File: config.mk
export PLATFORM = asap7
export DESIGN_NAME = mem_write_buffer
export DESIGN_NICKNAME = d
export VERILOG_FILES = /design/src/rtl/mem_write_buffer.sv
export SDC_FILE = /design/constraint.sdc
export NUM_CORES = 1
export LEC_CHECK = 0
export ABC_AREA = 0
export BUFFER_PORTS_ARGS = -buffer_cell BUFx2_ASAP7_75t_R
export CORE_MARGIN = 0.75
export CORE_UTILIZATION = 30
export CORNER = TC
export DETAILED_ROUTE_END_ITERATION = 7
export PLACE_DENSITY = 0.46
export SYNTH_ARGS = -nofsm -noshare
export SYNTH_HDL_FRONTEND = slang
export SYNTH_SLANG_ARGS = --single-unit
File: constraint.sdc
# times in ps, capacitances in fF
create_clock -name HCLK -period 770 [get_ports HCLK]
set_input_delay 115.5 -clock HCLK [delete_from_list [all_inputs] [get_ports HCLK]]
set_output_delay 115.5 -clock HCLK [all_outputs]
set_load 5 [all_outputs]
File: src/rtl/mem_write_buffer.sv
// Write buffer between the DMA slave memory port and a single-port SRAM:
// a DEPTH-entry FIFO of word writes drained by a two-state request/ack FSM.
module mem_write_buffer #(
    parameter int DEPTH   = 4,
    parameter int SRAM_AW = 10
) (
    input  logic                      HCLK,
    input  logic                      HRESETn,
    input  logic [31:0]               mem_WR_addr,
    input  logic                      mem_write_flag,
    input  logic [31:0]               HWDATA_toMem,
    output logic                      sram_req,
    output logic [SRAM_AW-1:0]        sram_addr,
    output logic [31:0]               sram_wdata,
    input  logic                      sram_ack,
    output logic                      buf_full,
    output logic                      buf_empty,
    output logic [$clog2(DEPTH):0]    buf_count,
    output logic [15:0]               words_written,
    output logic                      overflow_err,
    output logic                      misalign_err,
    output logic                      dbg_state
);

    localparam int PW = $clog2(DEPTH);
    localparam int EW = SRAM_AW + 32;
    localparam logic [PW-1:0] PTR_ONE  = PW'(1);
    localparam logic [PW:0]   CNT_ONE  = (PW + 1)'(1);
    localparam logic [PW:0]   CNT_FULL = (PW + 1)'(DEPTH);

    typedef enum logic {S_IDLE = 1'b0, S_REQ = 1'b1} state_t;

    state_t            state_q, state_d;
    logic [EW-1:0]     mem_q [DEPTH];
    logic [PW-1:0]     wr_ptr_q, rd_ptr_q;
    logic [PW:0]       count_q, count_d;
    logic [SRAM_AW-1:0] addr_q;
    logic [31:0]       wdata_q;
    logic [15:0]       words_q;
    logic              ovf_q, mis_q;
    logic              aligned, push, pop, ack_done;
    logic [EW-1:0]     head;
    logic              unused_addr_bits;

    // Upper address bits fall outside the SRAM and are discarded.
    assign unused_addr_bits = ^mem_WR_addr[31:SRAM_AW+2];

    assign aligned  = (mem_WR_addr[1:0] == 2'b00);
    assign buf_full  = (count_q == CNT_FULL);
    assign buf_empty = (count_q == '0);
    // Full is judged on the pre-edge occupancy, so a same-edge pop never rescues a push.
    assign push = mem_write_flag && aligned && !buf_full;
    assign head = mem_q[rd_ptr_q];

    always_comb begin
        state_d  = state_q;
        pop      = 1'b0;
        ack_done = 1'b0;
        case (state_q)
            S_IDLE: begin
                if (!buf_empty) begin
                    pop     = 1'b1;
                    state_d = S_REQ;
                end
            end
            S_REQ: begin
                if (sram_ack) begin
                    ack_done = 1'b1;
                    if (!buf_empty) pop = 1'b1;
                    else            state_d = S_IDLE;
                end
            end
            default: state_d = S_IDLE;
        endcase
    end

    always_comb begin
        count_d = count_q;
        case ({push, pop})
            2'b10:   count_d = count_q + CNT_ONE;
            2'b01:   count_d = count_q - CNT_ONE;
            default: count_d = count_q;
        endcase
    end

    always_ff @(posedge HCLK or negedge HRESETn) begin
        if (!HRESETn) begin
            state_q  <= S_IDLE;
            wr_ptr_q <= '0;
            rd_ptr_q <= '0;
            count_q  <= '0;
            addr_q   <= '0;
            wdata_q  <= '0;
            words_q  <= '0;
            ovf_q    <= 1'b0;
            mis_q    <= 1'b0;
        end else begin
            state_q <= state_d;
            count_q <= count_d;
            if (push) wr_ptr_q <= wr_ptr_q + PTR_ONE;
            if (pop) begin
                rd_ptr_q <= rd_ptr_q + PTR_ONE;
                addr_q   <= head[EW-1:32];
                wdata_q  <= head[31:0];
            end
            if (ack_done && (words_q != 16'hFFFF)) words_q <= words_q + 16'd1;
            if (mem_write_flag && !aligned)            mis_q <= 1'b1;
            if (mem_write_flag && aligned && buf_full) ovf_q <= 1'b1;
        end
    end

    // Storage needs no reset: entries are only read after being written.
    always_ff @(posedge HCLK) begin
        if (push) mem_q[wr_ptr_q] <= {mem_WR_addr[SRAM_AW+1:2], HWDATA_toMem};
    end

    assign sram_req      = (state_q == S_REQ);
    assign sram_addr     = addr_q;
    assign sram_wdata    = wdata_q;
    assign buf_count     = count_q;
    assign words_written = words_q;
    assign overflow_err  = ovf_q;
    assign misalign_err  = mis_q;
    assign dbg_state     = state_q;

endmodule

# [Word-level counts from Yosys, hierarchy flattened]
# Memory sizes are Yosys's and may differ from the RTL's. A register that Yosys moved wholly into a read port is not among the register bits.
# Cells that the tools add are included.
# Widths: inputs -> output; s select.
[totals] mem_count=1 ramBits=168 register_bits=26 out_inout_bits=67 wordCells=39 in_bits=68
[op_classes] reduce_logical=11 mux=10 add_sub_neg=5 eq_ne=4 bitwise=1
[mem_list] memory="mem_q" depth=4 width=42 read_ports=1 rd_clocked_by_memory_dff=1 write_ports=1 line_no="34" rtl="logic [EW-1:0] mem_q [DEPTH];"
[op_table] cell="$add 16x1->16 const B" n=1
[op_table] cell="$ne 16x16->1 const B" n=1
[op_table] cell="$mux 1" n=7
[op_table] cell="$pmux 3 s2" n=1
[op_table] cell="$logic_and 1x1->1" n=5
[op_table] cell="$add 2x1->2 const B" n=2
[op_table] cell="$pmux 1 s2" n=2
[op_table] cell="$add 3x1->3 const B" n=1
[op_table] cell="$eq 3x3->1 const B" n=1
[op_table] cell="$logic_not 1->1" n=3
[op_table] cell="$logic_not 3->1" n=1
[op_table] cell="$sub 3x1->3 const B" n=1
[op_table] cell="$eq 2x1->1 const B" n=1
[op_table] cell="$eq 2x2->1 const B" n=1
[op_table] cell="$logic_not 2->1" n=1
[op_table] cell="$reduce_bool 2->1" n=1
[op_table] cell="$not 1->1" n=1

# [Depth between registers and ports, before layout]
# Gate-level depths: netlist of the first run.
[logic_depth] depth_word=6 mapped_depth=7

# [Worst setup path before layout of the first run]
# No wires, ideal clock.
[synth_timing] path_kind="in2reg" from="input mem_WR_addr[0]" to="memory mem_q[0][10] in the netlist's numbering" arrival_ps=291.0 stages=6 path_buffers=2 slack_ps=473.2 required_ps=764.2 path_cell_list="OR2x2 AO211x2 BUFx2 OR3x1 BUFx3 AO21x1"
[synth_between] elab_chain_cells=5
[synth_lines] element="start, declared" line_no="9" rtl="input logic [31:0] mem_WR_addr,"
[synth_lines] element="$logic_not 2->1" line_no="48" rtl="assign aligned = (mem_WR_addr[1:0] == 2'b00);"
[synth_lines] element="$logic_and 1x1->1 (2 in series)" line_no="52" rtl="assign push = mem_write_flag && aligned && !buf_full;"
[synth_lines] element="$mux 1" line_no="114" rtl="if (push) mem_q[wr_ptr_q] <= {mem_WR_addr[SRAM_AW+1:2], HWDATA_toMem};"
[synth_lines] element="$mux 1 (implied by the code)" line_no="114"
[synth_lines] element="end, declared" line_no="34"
# Every way passes these cells.

# [Final worst setup path of the first run]
[layout_timing] from="register wr_ptr_q[1]" to="memory mem_q[3][32] in the netlist's numbering"
[layout_rtl] element="start, declared" line_no="35" rtl="logic [PW-1:0] wr_ptr_q, rd_ptr_q;"
[layout_rtl] element="start signal, assigned" line_no="100" rtl="if (push) wr_ptr_q <= wr_ptr_q + PTR_ONE;"
# No word-level cell before the write port.

==> results of run 1 <==
## per-stage QoR
| stage | util (%) | setup slack (ps) | area (sq um) |
|---|---|---|---|
| after floorplan | - | 473 | 164 |
| after global placement | 32.1 | 321 | 171 |
| after detailed placement | 32.1 | 321 | 171 |
| after CTS | 33.3 | 340 | 177 |
| after global routing | 33.3 | 321 | 177 |
| final | 33.3 | 340 | 177 |
## power groups by stage
stage / Sequential [mW] / Clock [mW] / Combinational, mW
after floorplan: 0.764 / 0 / 0.779
final: 0.761 / 0.298 / 0.888
after global placement: 0.774 / 0 / 0.889
after CTS: 0.762 / 0.304 / 0.895
after detailed placement: 0.774 / 0 / 0.890
after global routing: 0.770 / 0.314 / 0.938
## cells by family (layout without fill, tap and decap cells)
| kind of cell | after synthesis | in the layout | share of synthesized area (%) |
|---|---|---|---|
| other | 1 | 68 | 0.0271 |
| XOR/XNOR | 13 | 13 | 1.33 |
| flip-flops | 236 | 236 | 46.4 |
| buffers and inverters | 351 | 396 | 11.7 |
| AND/OR/NAND/NOR | 343 | 343 | 20.5 |
| AO/OA/AOI/OAI | 316 | 316 | 20.1 |
## area by class of cell
type                    count  area, sq um  share of cell area [%]
clock buffers              27         6.09                    3.44
clock inverters             1        0.321                   0.181
inverters                 239         10.5                    5.93
multi-input cells         672         67.5                    38.1
flip-flops and latches    236         74.8                    42.3
well taps                 170         4.96                    2.80
tie cells                  68         2.97                    1.68
repair buffers            129         9.86                    5.57
## routing by layer
layer	vias to the layer above	wire length, um	GRT usage (%)
M7	-	0	0
M5	0	118	1.54
M2	6564	1820	19.5
M6	0	0	0
M4	86	243	1.88
M1	4395	-	-
M3	489	1860	15.1
## flip-flops by register name, summed over array words and instances (netlist names)
signal / flops
sram_addr: 10
words_written: 16
sram_wdata: 32
buf_count: 3
mem_q: 168
misalign_err: 1
overflow_err: 1
dbg_state: 1
rd_ptr_q: 2
wr_ptr_q: 2
## how the worst min path moves through the flow
stage	start	to	slack, ps	depth (start not counted)
global route	HRESETn	words_written[5]$_DFFE_PN0P_	52	1
CTS	mem_write_flag	misalign_err$_DFFE_PN0P_	52	2
detailed placement	words_written[15]$_DFFE_PN0P_	words_written[15]$_DFFE_PN0P_	63	1
floorplan	words_written[15]$_DFFE_PN0P_	words_written[15]$_DFFE_PN0P_	59	1
global placement	words_written[15]$_DFFE_PN0P_	words_written[15]$_DFFE_PN0P_	61	1
finish	HRESETn	words_written[5]$_DFFE_PN0P_	51	1
## layout by cell type (no fill, tap or decap)
cell type,n
XNOR2x1,4
BUFx4f,2
CKINVDCx8,1
BUFx3,11
INVx1,236
AND5x1,1
NOR2x2,1
BUFx2,120
NAND2x1,87
AND3x1,30
OR3x1,23
BUFx8,3
OA21x2,117
AND2x2,5
TIEHIx1,68
XNOR2x2,9
INVx2,3
BUFx16f,14
OR5x1,5
NOR2x1,7
OAI21x1,4
AND4x1,126
AOI22x1,2
BUFx6f,4
BUFx10,2
OR4x1,49
OA211x2,31
DFFHQNx1,168
NOR3x1,2
DFFASRHQNx1,68
AO221x1,27
OR4x2,1
OR2x2,6
AOI221x1,1
AO211x2,1
AO21x1,132
AOI21x1,1
==> impl_metrics.env, run 1 <==
export IMPL_start_util_pct=30.3
export IMPL_crit_type="reg -> reg"
export IMPL_period_needed_ps=430
export IMPL_die_x_um=24.7
export IMPL_insertion_delay_ps=87
export IMPL_power_total_mw=1.95
export IMPL_cts_resized=0
export IMPL_ys_seq_area_share_pct=46.4
export IMPL_cts_root_buf="BUFx8"
export IMPL_yosys_warnings=1
export IMPL_crit_path_end="mem_q[3][32]$_DFFE_PP_"
export IMPL_cp_required_ps=839
export IMPL_fmax_ghz=2.32
export IMPL_netlist_area_sq_um=161
export IMPL_port_buffers=114
export IMPL_rrSetupSlack_ps=340
export IMPL_maxSlewViolCount=0
export IMPL_nNetsFinal=1430
export IMPL_clockPowerShare_pct=15.3
export IMPL_cts_made_buffers=16
export IMPL_ioPinCount=135
export IMPL_synthFlopType="DFFHQNx1"
export IMPL_grt_pass1_wl_um=6010
export IMPL_path_cells="INVx2 -> AND3x1 -> BUFx3 -> OA21x2"
export IMPL_max_cap_viol_count=0
export IMPL_synth_seq_cells=236
export IMPL_clock_sinks=236
export IMPL_area_growth_pct=9.78
export IMPL_slew_limit_headroom_pct=27.9
export IMPL_ff2ff_path_depth=4
export IMPL_combPwrFrac_pct=45.6
export IMPL_route_detailed_drc=0
export IMPL_gp_congestion=0.520
export IMPL_grt_pass1_vias=10400
export IMPL_routed_wl_um=4050
export IMPL_die_area_sq_um=609
export IMPL_yosysTopAreaCell="DFFHQNx1"
export IMPL_drt_iter0_drc=170
export IMPL_power_density_nw_per_um2=11000
export IMPL_path_delay_family="buffers and inverters"
export IMPL_status="finished, final reports clean"
export IMPL_crit_arrival_ps=499
export IMPL_whs_ps=51.4
export IMPL_grt_overflow=0
export IMPL_dpl_hpwl_um=2150
export IMPL_dr_pass1_iters=4
export IMPL_wl_per_cell_um=2.63
export IMPL_ys_async_sr_fraction_pct=28.8
export IMPL_synthTopCellsByCount="238 x INVx1, 168 x DFFHQNx1, 132 x AO21x1, 126 x AND4x1, 117 x OA21x2"
export IMPL_synth_distinct_cells=32
export IMPL_switching_share_pct=37.0
export IMPL_viasPerCell=7.48
export IMPL_drive_gt1_share_pct=24.1
export IMPL_worstSetupStartpoint="wr_ptr_q[1]$_DFFE_PN0P_"
export IMPL_yosysMostFrequentCell="INVx1"
export IMPL_hold_path_class="in -> async"
export IMPL_fp_coreArea_sq_um=532
export IMPL_seqPwrFrac_pct=39.1
export IMPL_ctsHoldBuffers=0
export IMPL_synth_area_leaders="DFFHQNx1 30%, DFFASRHQNx1 16%, AND4x1 8.0%, OA21x2 7.4%, AO21x1 7.2%"
export IMPL_final_cells=1542
export IMPL_p_leak_nw=133
export IMPL_cp_start_kind="flop"
export IMPL_finalSetupViolations=0
export IMPL_tightestPinTransition_ps=231
export IMPL_endpoint_kind="flop"
export IMPL_tns_ps=0
export IMPL_rsz0062_at_grt="no"
export IMPL_die_h_um=24.7
export IMPL_tritoncts="built"
export IMPL_syn_avg_cell_area_sq_um=0.128
export IMPL_critPathBufInv=2
export IMPL_cts_max_level=1
export IMPL_fill_cells=2605
export IMPL_fin_crit_sh_pct=55.9
export IMPL_cts_max_path_buffers=3
export IMPL_synth_top_cell_area_share_pct=30.4
export IMPL_rows=85
export IMPL_p_int_mw=1.23
export IMPL_grt_use_total_pct=7.81
export IMPL_critPathSlowestCell="AND3x1"
export IMPL_switching_power_uw=719
export IMPL_clkSlewWorstSetupHoldPaths_ps=17
export IMPL_placed_cells=1514
export IMPL_r2r_end="mem_q[3][32]$_DFFE_PP_"
export IMPL_crit_fanout=45
export IMPL_post_cts_setup_buffers=0
export IMPL_grt_start_max_net_pins=130
export IMPL_ant_nets=0
export IMPL_antenna_cells=0
export IMPL_cp_num_cells=4
export IMPL_skew_ps=9.10
export IMPL_crit_path_max_incr_delay_ps=123
export IMPL_num_vias=11500
export IMPL_synthCells=1260
export IMPL_vdd_ir_drop_max_uv=4150
export IMPL_hold_viol_final=0
export IMPL_r2r_start="wr_ptr_q[1]$_DFFE_PN0P_"
(Power assumes the default switching activity.)
==> inputs of run 2 (changes only) <==
Settings changed: ABC_AREA 0 to 1, PLACE_DENSITY 0.46 to 0.48.
Clock period 770 ps to 358 ps, I/O delays scaled along.
==> run 2 against run 1 <==
Utilization increased by 0.40 points. Die area increased by 10%. Largest power group unchanged. Final cell count increased by 9.9%. Flip-flop and latch count unchanged. Non-clock buffer count increased by 67. Critical endpoint is now mem_q[2][30]$_DFFE_PP_. Design area increased by 13%.
==> impl_metrics.env, run 2 <==
export IMPL_dr_pass1_iters=4
export IMPL_tns_ps=0
export IMPL_place_area_sq_um=190
export IMPL_die_area_sq_um=671
export IMPL_hold_path_class="in -> async"
export IMPL_slew_limit_headroom_pct=45.0
export IMPL_p_leak_nw=152
export IMPL_crit_path_max_incr_delay_ps=75
export IMPL_synth_top_cell_area_share_pct=27.4
export IMPL_cts_made_buffers=16
export IMPL_tritoncts="built"
export IMPL_port_buffers=114
export IMPL_combPwrFrac_pct=48.6
export IMPL_maxSlewViolCount=0
export IMPL_finalSetupViolations=0
export IMPL_synthCells=1315
export IMPL_grt_start_max_net_pins=88
export IMPL_grt_pass1_wl_um=6070
export IMPL_yosys_warnings=1
export IMPL_skew_ps=7.13
export IMPL_yosysTopAreaCell="DFFHQNx1"
export IMPL_yosysMostFrequentCell="AO21x1"
export IMPL_synth_seq_cells=236
export IMPL_ys_async_sr_fraction_pct=28.8
export IMPL_path_common_cell="NAND2x2"
export IMPL_crit_type="reg -> reg"
export IMPL_viasPerCell=6.77
export IMPL_fmax_ghz=2.97
export IMPL_max_cap_viol_count=0
export IMPL_fill_cells=2894
export IMPL_gp_congestion=0.521
export IMPL_synth_distinct_cells=29
export IMPL_grt_overflow=0
export IMPL_synth_area_leaders="DFFHQNx1 27%, DFFASRHQNx1 14%, AO21x1 14%, NAND2x1 13%, NAND2x2 8.7%"
export IMPL_largest_register_ffs=168
export IMPL_die_x_um=25.9
export IMPL_seqPwrFrac_pct=37.3
export IMPL_clkSlewWorstSetupHoldPaths_ps=16
export IMPL_synthTopCellsByCount="290 x AO21x1, 258 x NAND2x1, 168 x DFFHQNx1, 107 x NAND2x2, 75 x INVx1"
export IMPL_period_needed_ps=337
export IMPL_nNetsFinal=1573
export IMPL_insertion_delay_ps=86
export IMPL_grt_pass1_vias=11200
export IMPL_largest_register="mem_q"
export IMPL_routed_wl_um=3880
export IMPL_switching_power_mw=1.73
export IMPL_ys_seq_area_share_pct=41.8
export IMPL_critPathSlowestCell="DFFASRHQNx1"
export IMPL_critPathBufInv=2
export IMPL_drive_gt1_share_pct=29.7
export IMPL_vdd_ir_drop_max_uv=5520
export IMPL_rsz0062_at_grt="no"
export IMPL_grt_use_total_pct=7.06
export IMPL_clock_sinks=236
export IMPL_cts_resized=0
export IMPL_crit_fanout=16
export IMPL_fin_crit_sh_pct=94.0
export IMPL_cts_root_buf="BUFx8"
export IMPL_path_delay_family="simple AND/OR/NAND/NOR gates"
export IMPL_start_util_pct=30.2
export IMPL_ioPinCount=135
export IMPL_p_int_mw=2.84
export IMPL_synthFlopType="DFFHQNx1"
export IMPL_ant_nets=0
export IMPL_tightestPinTransition_ps=176
export IMPL_hold_viol_final=0
export IMPL_antenna_cells=0
export IMPL_clockPowerShare_pct=14.0
export IMPL_syn_avg_cell_area_sq_um=0.136
export IMPL_switching_share_pct=37.8
export IMPL_cp_start_kind="flop"
export IMPL_cp_required_ps=427
export IMPL_area_growth_pct=11.5
export IMPL_die_h_um=25.9
export IMPL_design_area_sq_um=199
export IMPL_cts_max_level=1
export IMPL_power_density_nw_per_um2=22900
export IMPL_status="finished, final reports clean"
export IMPL_route_detailed_drc=0
export IMPL_rows=90
export IMPL_crit_arrival_ps=405
export IMPL_wl_per_cell_um=2.29
export IMPL_dpl_hpwl_um=2370
export IMPL_netlist_area_sq_um=179
export IMPL_drt_iter0_drc=154
export IMPL_num_vias=11500
export IMPL_path_cells="NAND2x2 -> NOR2x2 -> INVx3 -> NAND2x2 -> NOR2x2 -> AND2x4 -> BUFx6f -> NAND2x1 -> NAND2x2"
export IMPL_endpoint_kind="flop"
export IMPL_final_common_cell="AO21x1"
export IMPL_cts_max_path_buffers=3
export IMPL_fp_coreArea_sq_um=592
export IMPL_layout_common_cells="290 x AO21x1, 258 x NAND2x1, 168 x DFFHQNx1"
[run 2: changes by cell type after synthesis, sizes merged, moves of 31 or more]
cell and delta:
NAND2 +278, AO21 +218, INV -160, AND4 -126, OA21 -115, NOR2 +63, OR4 -49, OAI21 +47
OA211 -31
[run 2: cell families after synthesis]
| group | count (synthesis) | share of synthesized area (%) |
|---|---|---|
| compound gates | 415 | 21.9 |
| other cells | 1 | 0.0245 |
| buf+inv | 170 | 7.60 |
| xor+xnor | 11 | 0.987 |
| simple gates | 482 | 27.7 |
| flops | 236 | 41.8 |
[run 2: power groups by stage]
stage | Sequential, mW | Clock [mW] | Combinational, mW
after floorplan | 1.70 | 0 | 1.95
after global placement | 1.73 | 0 | 2.22
after detailed placement | 1.73 | 0 | 2.23
after CTS | 1.71 | 0.654 | 2.25
after global routing | 1.73 | 0.678 | 2.35
final | 1.70 | 0.639 | 2.22
[run 2: worst paths after layout]
check | endpoint | slack, ps | depth (start not counted) | start
max | mem_q[2][30]$_DFFE_PP_ | 21 | 9 | buf_count[0]$_DFFE_PN0P_
min | misalign_err$_DFFE_PN0P_ | 2 | 2 | HRESETn
max reg2reg | mem_q[2][30]$_DFFE_PP_ | 21 | 9 | buf_count[0]$_DFFE_PN0P_
min reg2reg | words_written[15]$_DFFE_PN0P_ | 56 | 1 | words_written[15]$_DFFE_PN0P_
max in group asynchronous | sram_addr[6]$_DFFE_PN0P_ | 264 | 3 | HRESETn
min in group HCLK | mem_q[2][6]$_DFFE_PP_ | 4 | 3 | HWDATA_toMem[6]
[run 2: layout make-up]
class | instances | area [sq um] | share of cell area [%]
multi-input combinational | 908 | 90.4 | 45.3
sequential | 236 | 74.8 | 37.5
timing repair buffer | 196 | 16.0 | 8.01
clock buffer | 24 | 5.92 | 2.97
tap | 180 | 5.25 | 2.63
inverter | 79 | 3.60 | 1.81
tie | 68 | 2.97 | 1.49
clock inverter | 3 | 0.467 | 0.234
[run 2: timing repair]
action,4_1_cts,5_1_grt
hold buffers,43,0
endpoints found under the hold margin,166,0
setup buffers,0,0
[run 2: routing by layer]
layer,track usage (%),routed length [um],vias to the layer above
M6,0,0,0
M3,13.9,1810,388
M1,-,-,4524
M5,1.42,94,2
M2,17.7,1760,6477
M7,0,0,-
M4,1.26,217,83
[run 2: worst register-to-register path: stages (launching register included)]
cell	delay, ps
DFFASRHQNx1	75
NAND2x2	34
NOR2x2	21
INVx3	14
NAND2x2	20
NOR2x2	29
AND2x4	42
BUFx6f	59
NAND2x1	16
NAND2x2	12
[run 2: per-stage QoR]
step / hold slack [ps] / utilization [%] / worst slack [ps] / instances / power, mW
floorplan: 32.5 / - / 57.9 / 1382 / 3.65
global placement: 55.8 / 32.1 / 34.7 / 1624 / 3.95
detailed placement: 56.4 / 32.1 / 33.4 / 1624 / 3.96
CTS: 0.00575 / 33.7 / 31.2 / 1694 / 4.61
global route: 1.02 / 33.7 / 8.06 / 1694 / 4.75
finish: 2.08 / 33.7 / 21.5 / 1694 / 4.56
==> inputs of run 3 (changes only) <==
Settings changed: ABC_AREA 1 to not set.
==> run 3 against run 2 <==
Worst hold slack improved by 3.4 ps. Non-clock buffer count decreased by 50. First-iteration DRC count increased by 64%. Total power decreased by 7.4%. Flip-flop and latch count unchanged. Routed wire length increased by 3.6%. Register-to-register slack improved by 38 ps. Design area decreased by 10%. Clock skew decreased by 0.38 ps. Critical path type is now reg -> out. Largest power group unchanged.
==> impl_metrics.env, run 3 (same netlist as run 1, synthesis figures left out) <==
export IMPL_status="finished, final reports clean"
export IMPL_layout_common_cells="236 x INVx1, 168 x DFFHQNx1, 132 x AO21x1"
export IMPL_final_cells=1559
export IMPL_tritoncts="built"
export IMPL_cts_resized=0
export IMPL_largest_register_ffs=168
export IMPL_finalSetupViolations=0
export IMPL_tns_ps=0
export IMPL_hold_path_class="in -> async"
export IMPL_critPathSlowestCell="DFFASRHQNx1"
export IMPL_m3_usage_pct=15.0
export IMPL_area_growth_pct=11.1
export IMPL_final_seq_area_sq_um=74.8
export IMPL_gr_usage_m4_pct=1.65
export IMPL_cp_required_ps=304
export IMPL_grt_use_m2_pct=19.3
export IMPL_clock_sinks=236
export IMPL_rows=85
export IMPL_grt_start_max_net_pins=130
export IMPL_cp_start_kind="flop"
export IMPL_critPathBufInv=1
export IMPL_grt_use_total_pct=7.73
export IMPL_vdd_ir_drop_max_uv=7240
export IMPL_rsz0062_at_grt="no"
export IMPL_endpoint_kind="output pin"
export IMPL_nNetsFinal=1447
export IMPL_hold_viol_final=0
export IMPL_whs_ps=5.48
export IMPL_drive_gt1_share_pct=25.1
export IMPL_p_leak_nw=136
export IMPL_port_buffers=114
export IMPL_slew_limit_headroom_pct=44.9
export IMPL_ant_nets=0
export IMPL_grt_pass1_vias=10400
export IMPL_maxSlewViolCount=0
export IMPL_tightestPinTransition_ps=176
export IMPL_skew_ps=6.75
export IMPL_viasPerCell=7.46
export IMPL_max_cap_viol_count=0
export IMPL_grt_pass1_wl_um=5980
export IMPL_dpl_hpwl_um=2310
export IMPL_path_cells="AND3x1 -> BUFx2"
export IMPL_drt_iter0_drc=252
export IMPL_cts_max_level=1
export IMPL_start_util_pct=30.3
export IMPL_fill_cells=2609
export IMPL_cts_max_path_buffers=3
export IMPL_largest_register="mem_q"
export IMPL_die_x_um=24.7
export IMPL_period_needed_ps=305
export IMPL_die_area_sq_um=609
export IMPL_post_cts_setup_buffers=0
export IMPL_multi_input_area_sq_um=67.5
export IMPL_route_detailed_drc=0
export IMPL_wl_per_cell_um=2.58
export IMPL_ctsHoldBuffers=2
export IMPL_dr_pass1_iters=4
export IMPL_gp_congestion=0.526
export IMPL_crit_path_max_incr_delay_ps=78
export IMPL_num_vias=11600
export IMPL_grt_busiest_layer="M2"
export IMPL_crit_type="reg -> out"
export IMPL_power_density_nw_per_um2=23600
export IMPL_fin_crit_sh_pct=85.1
export IMPL_final_common_cell="INVx1"
export IMPL_crit_fanout=5
export IMPL_crit_arrival_ps=251
export IMPL_cts_root_buf="BUFx8"
export IMPL_clkSlewWorstSetupHoldPaths_ps=17
export IMPL_antenna_cells=0
export IMPL_fmax_ghz=3.28
export IMPL_ioPinCount=135
export IMPL_die_h_um=24.7
export IMPL_cts_made_buffers=16
export IMPL_fp_coreArea_sq_um=532
export IMPL_path_delay_family="flip-flops"
export IMPL_routed_wl_um=4020
export IMPL_grt_overflow=0
export IMPL_placed_cells=1529
export IMPL_insertion_delay_ps=85
-- run 3: cell types whose count changed in the layout (fill, tap and decap cells not counted), moves of 107 or more --
cell | previous run | this run
NAND2x1 | 258 | 87
OA21x2 | 2 | 117
AND4x1 | 0 | 126
INVx1 | 72 | 236
NAND2x2 | 107 | 0
AO21x1 | 290 | 132
-- run 3: cell type report --
cell class	instances	area share, %
sequential	236	41.8
multi-input combinational	672	37.7
timing repair buffer	146	6.65
inverter	239	5.87
clock buffer	26	3.51
tap	170	2.77
tie	68	1.66
clock inverter	2	0.0815
-- run 3: final timing paths --
kind,startpoint,endpoint,slack (ps),cells past startpoint
min in group HCLK,sram_ack,dbg_state$_DFF_PN0_,6,3
min,HRESETn,words_written[5]$_DFFE_PN0P_,5,2
min reg2reg,words_written[6]$_DFFE_PN0P_,words_written[6]$_DFFE_PN0P_,62,1
max,buf_count[2]$_DFFE_PN0P_,buf_empty,53,2
max reg2reg,buf_count[2]$_DFFE_PN0P_,sram_wdata[15]$_DFFE_PN0P_,59,5
max in group asynchronous,HRESETn,sram_wdata[17]$_DFFE_PN0P_,252,3
-- run 3: worst register-to-register path: stages (launching register included) --
cell         delay [ps]
DFFASRHQNx1          78
AND3x1               51
OR2x2                36
BUFx3                46
OR3x1                44
OA21x2               24
-- run 3: layer usage --
metal	vias up	wire, um
M1	4431	-
M2	6602	1790
M3	510	1860
M4	83	257
M5	0	118
M6	0	0
M7	-	0
-- run 3: where the power goes --
part	switching, mW	internal [mW]	leakage [nW]
clock network	0.287	0.364	9.70
logic	1.07	0.862	76.5
registers	0.189	1.45	50.2
-- run 3: per-stage QoR --
stage | area [sq um] | setup WS, ps | util, % | total power [mW]
after floorplan | 164 | 83.0 | - | 3.32
after global placement | 172 | 67.7 | 32.4 | 3.60
after detailed placement | 172 | 65.1 | 32.4 | 3.61
after CTS | 179 | 51.0 | 33.7 | 4.26
after global routing | 179 | 43.3 | 33.7 | 4.38
final | 179 | 53.2 | 33.7 | 4.22
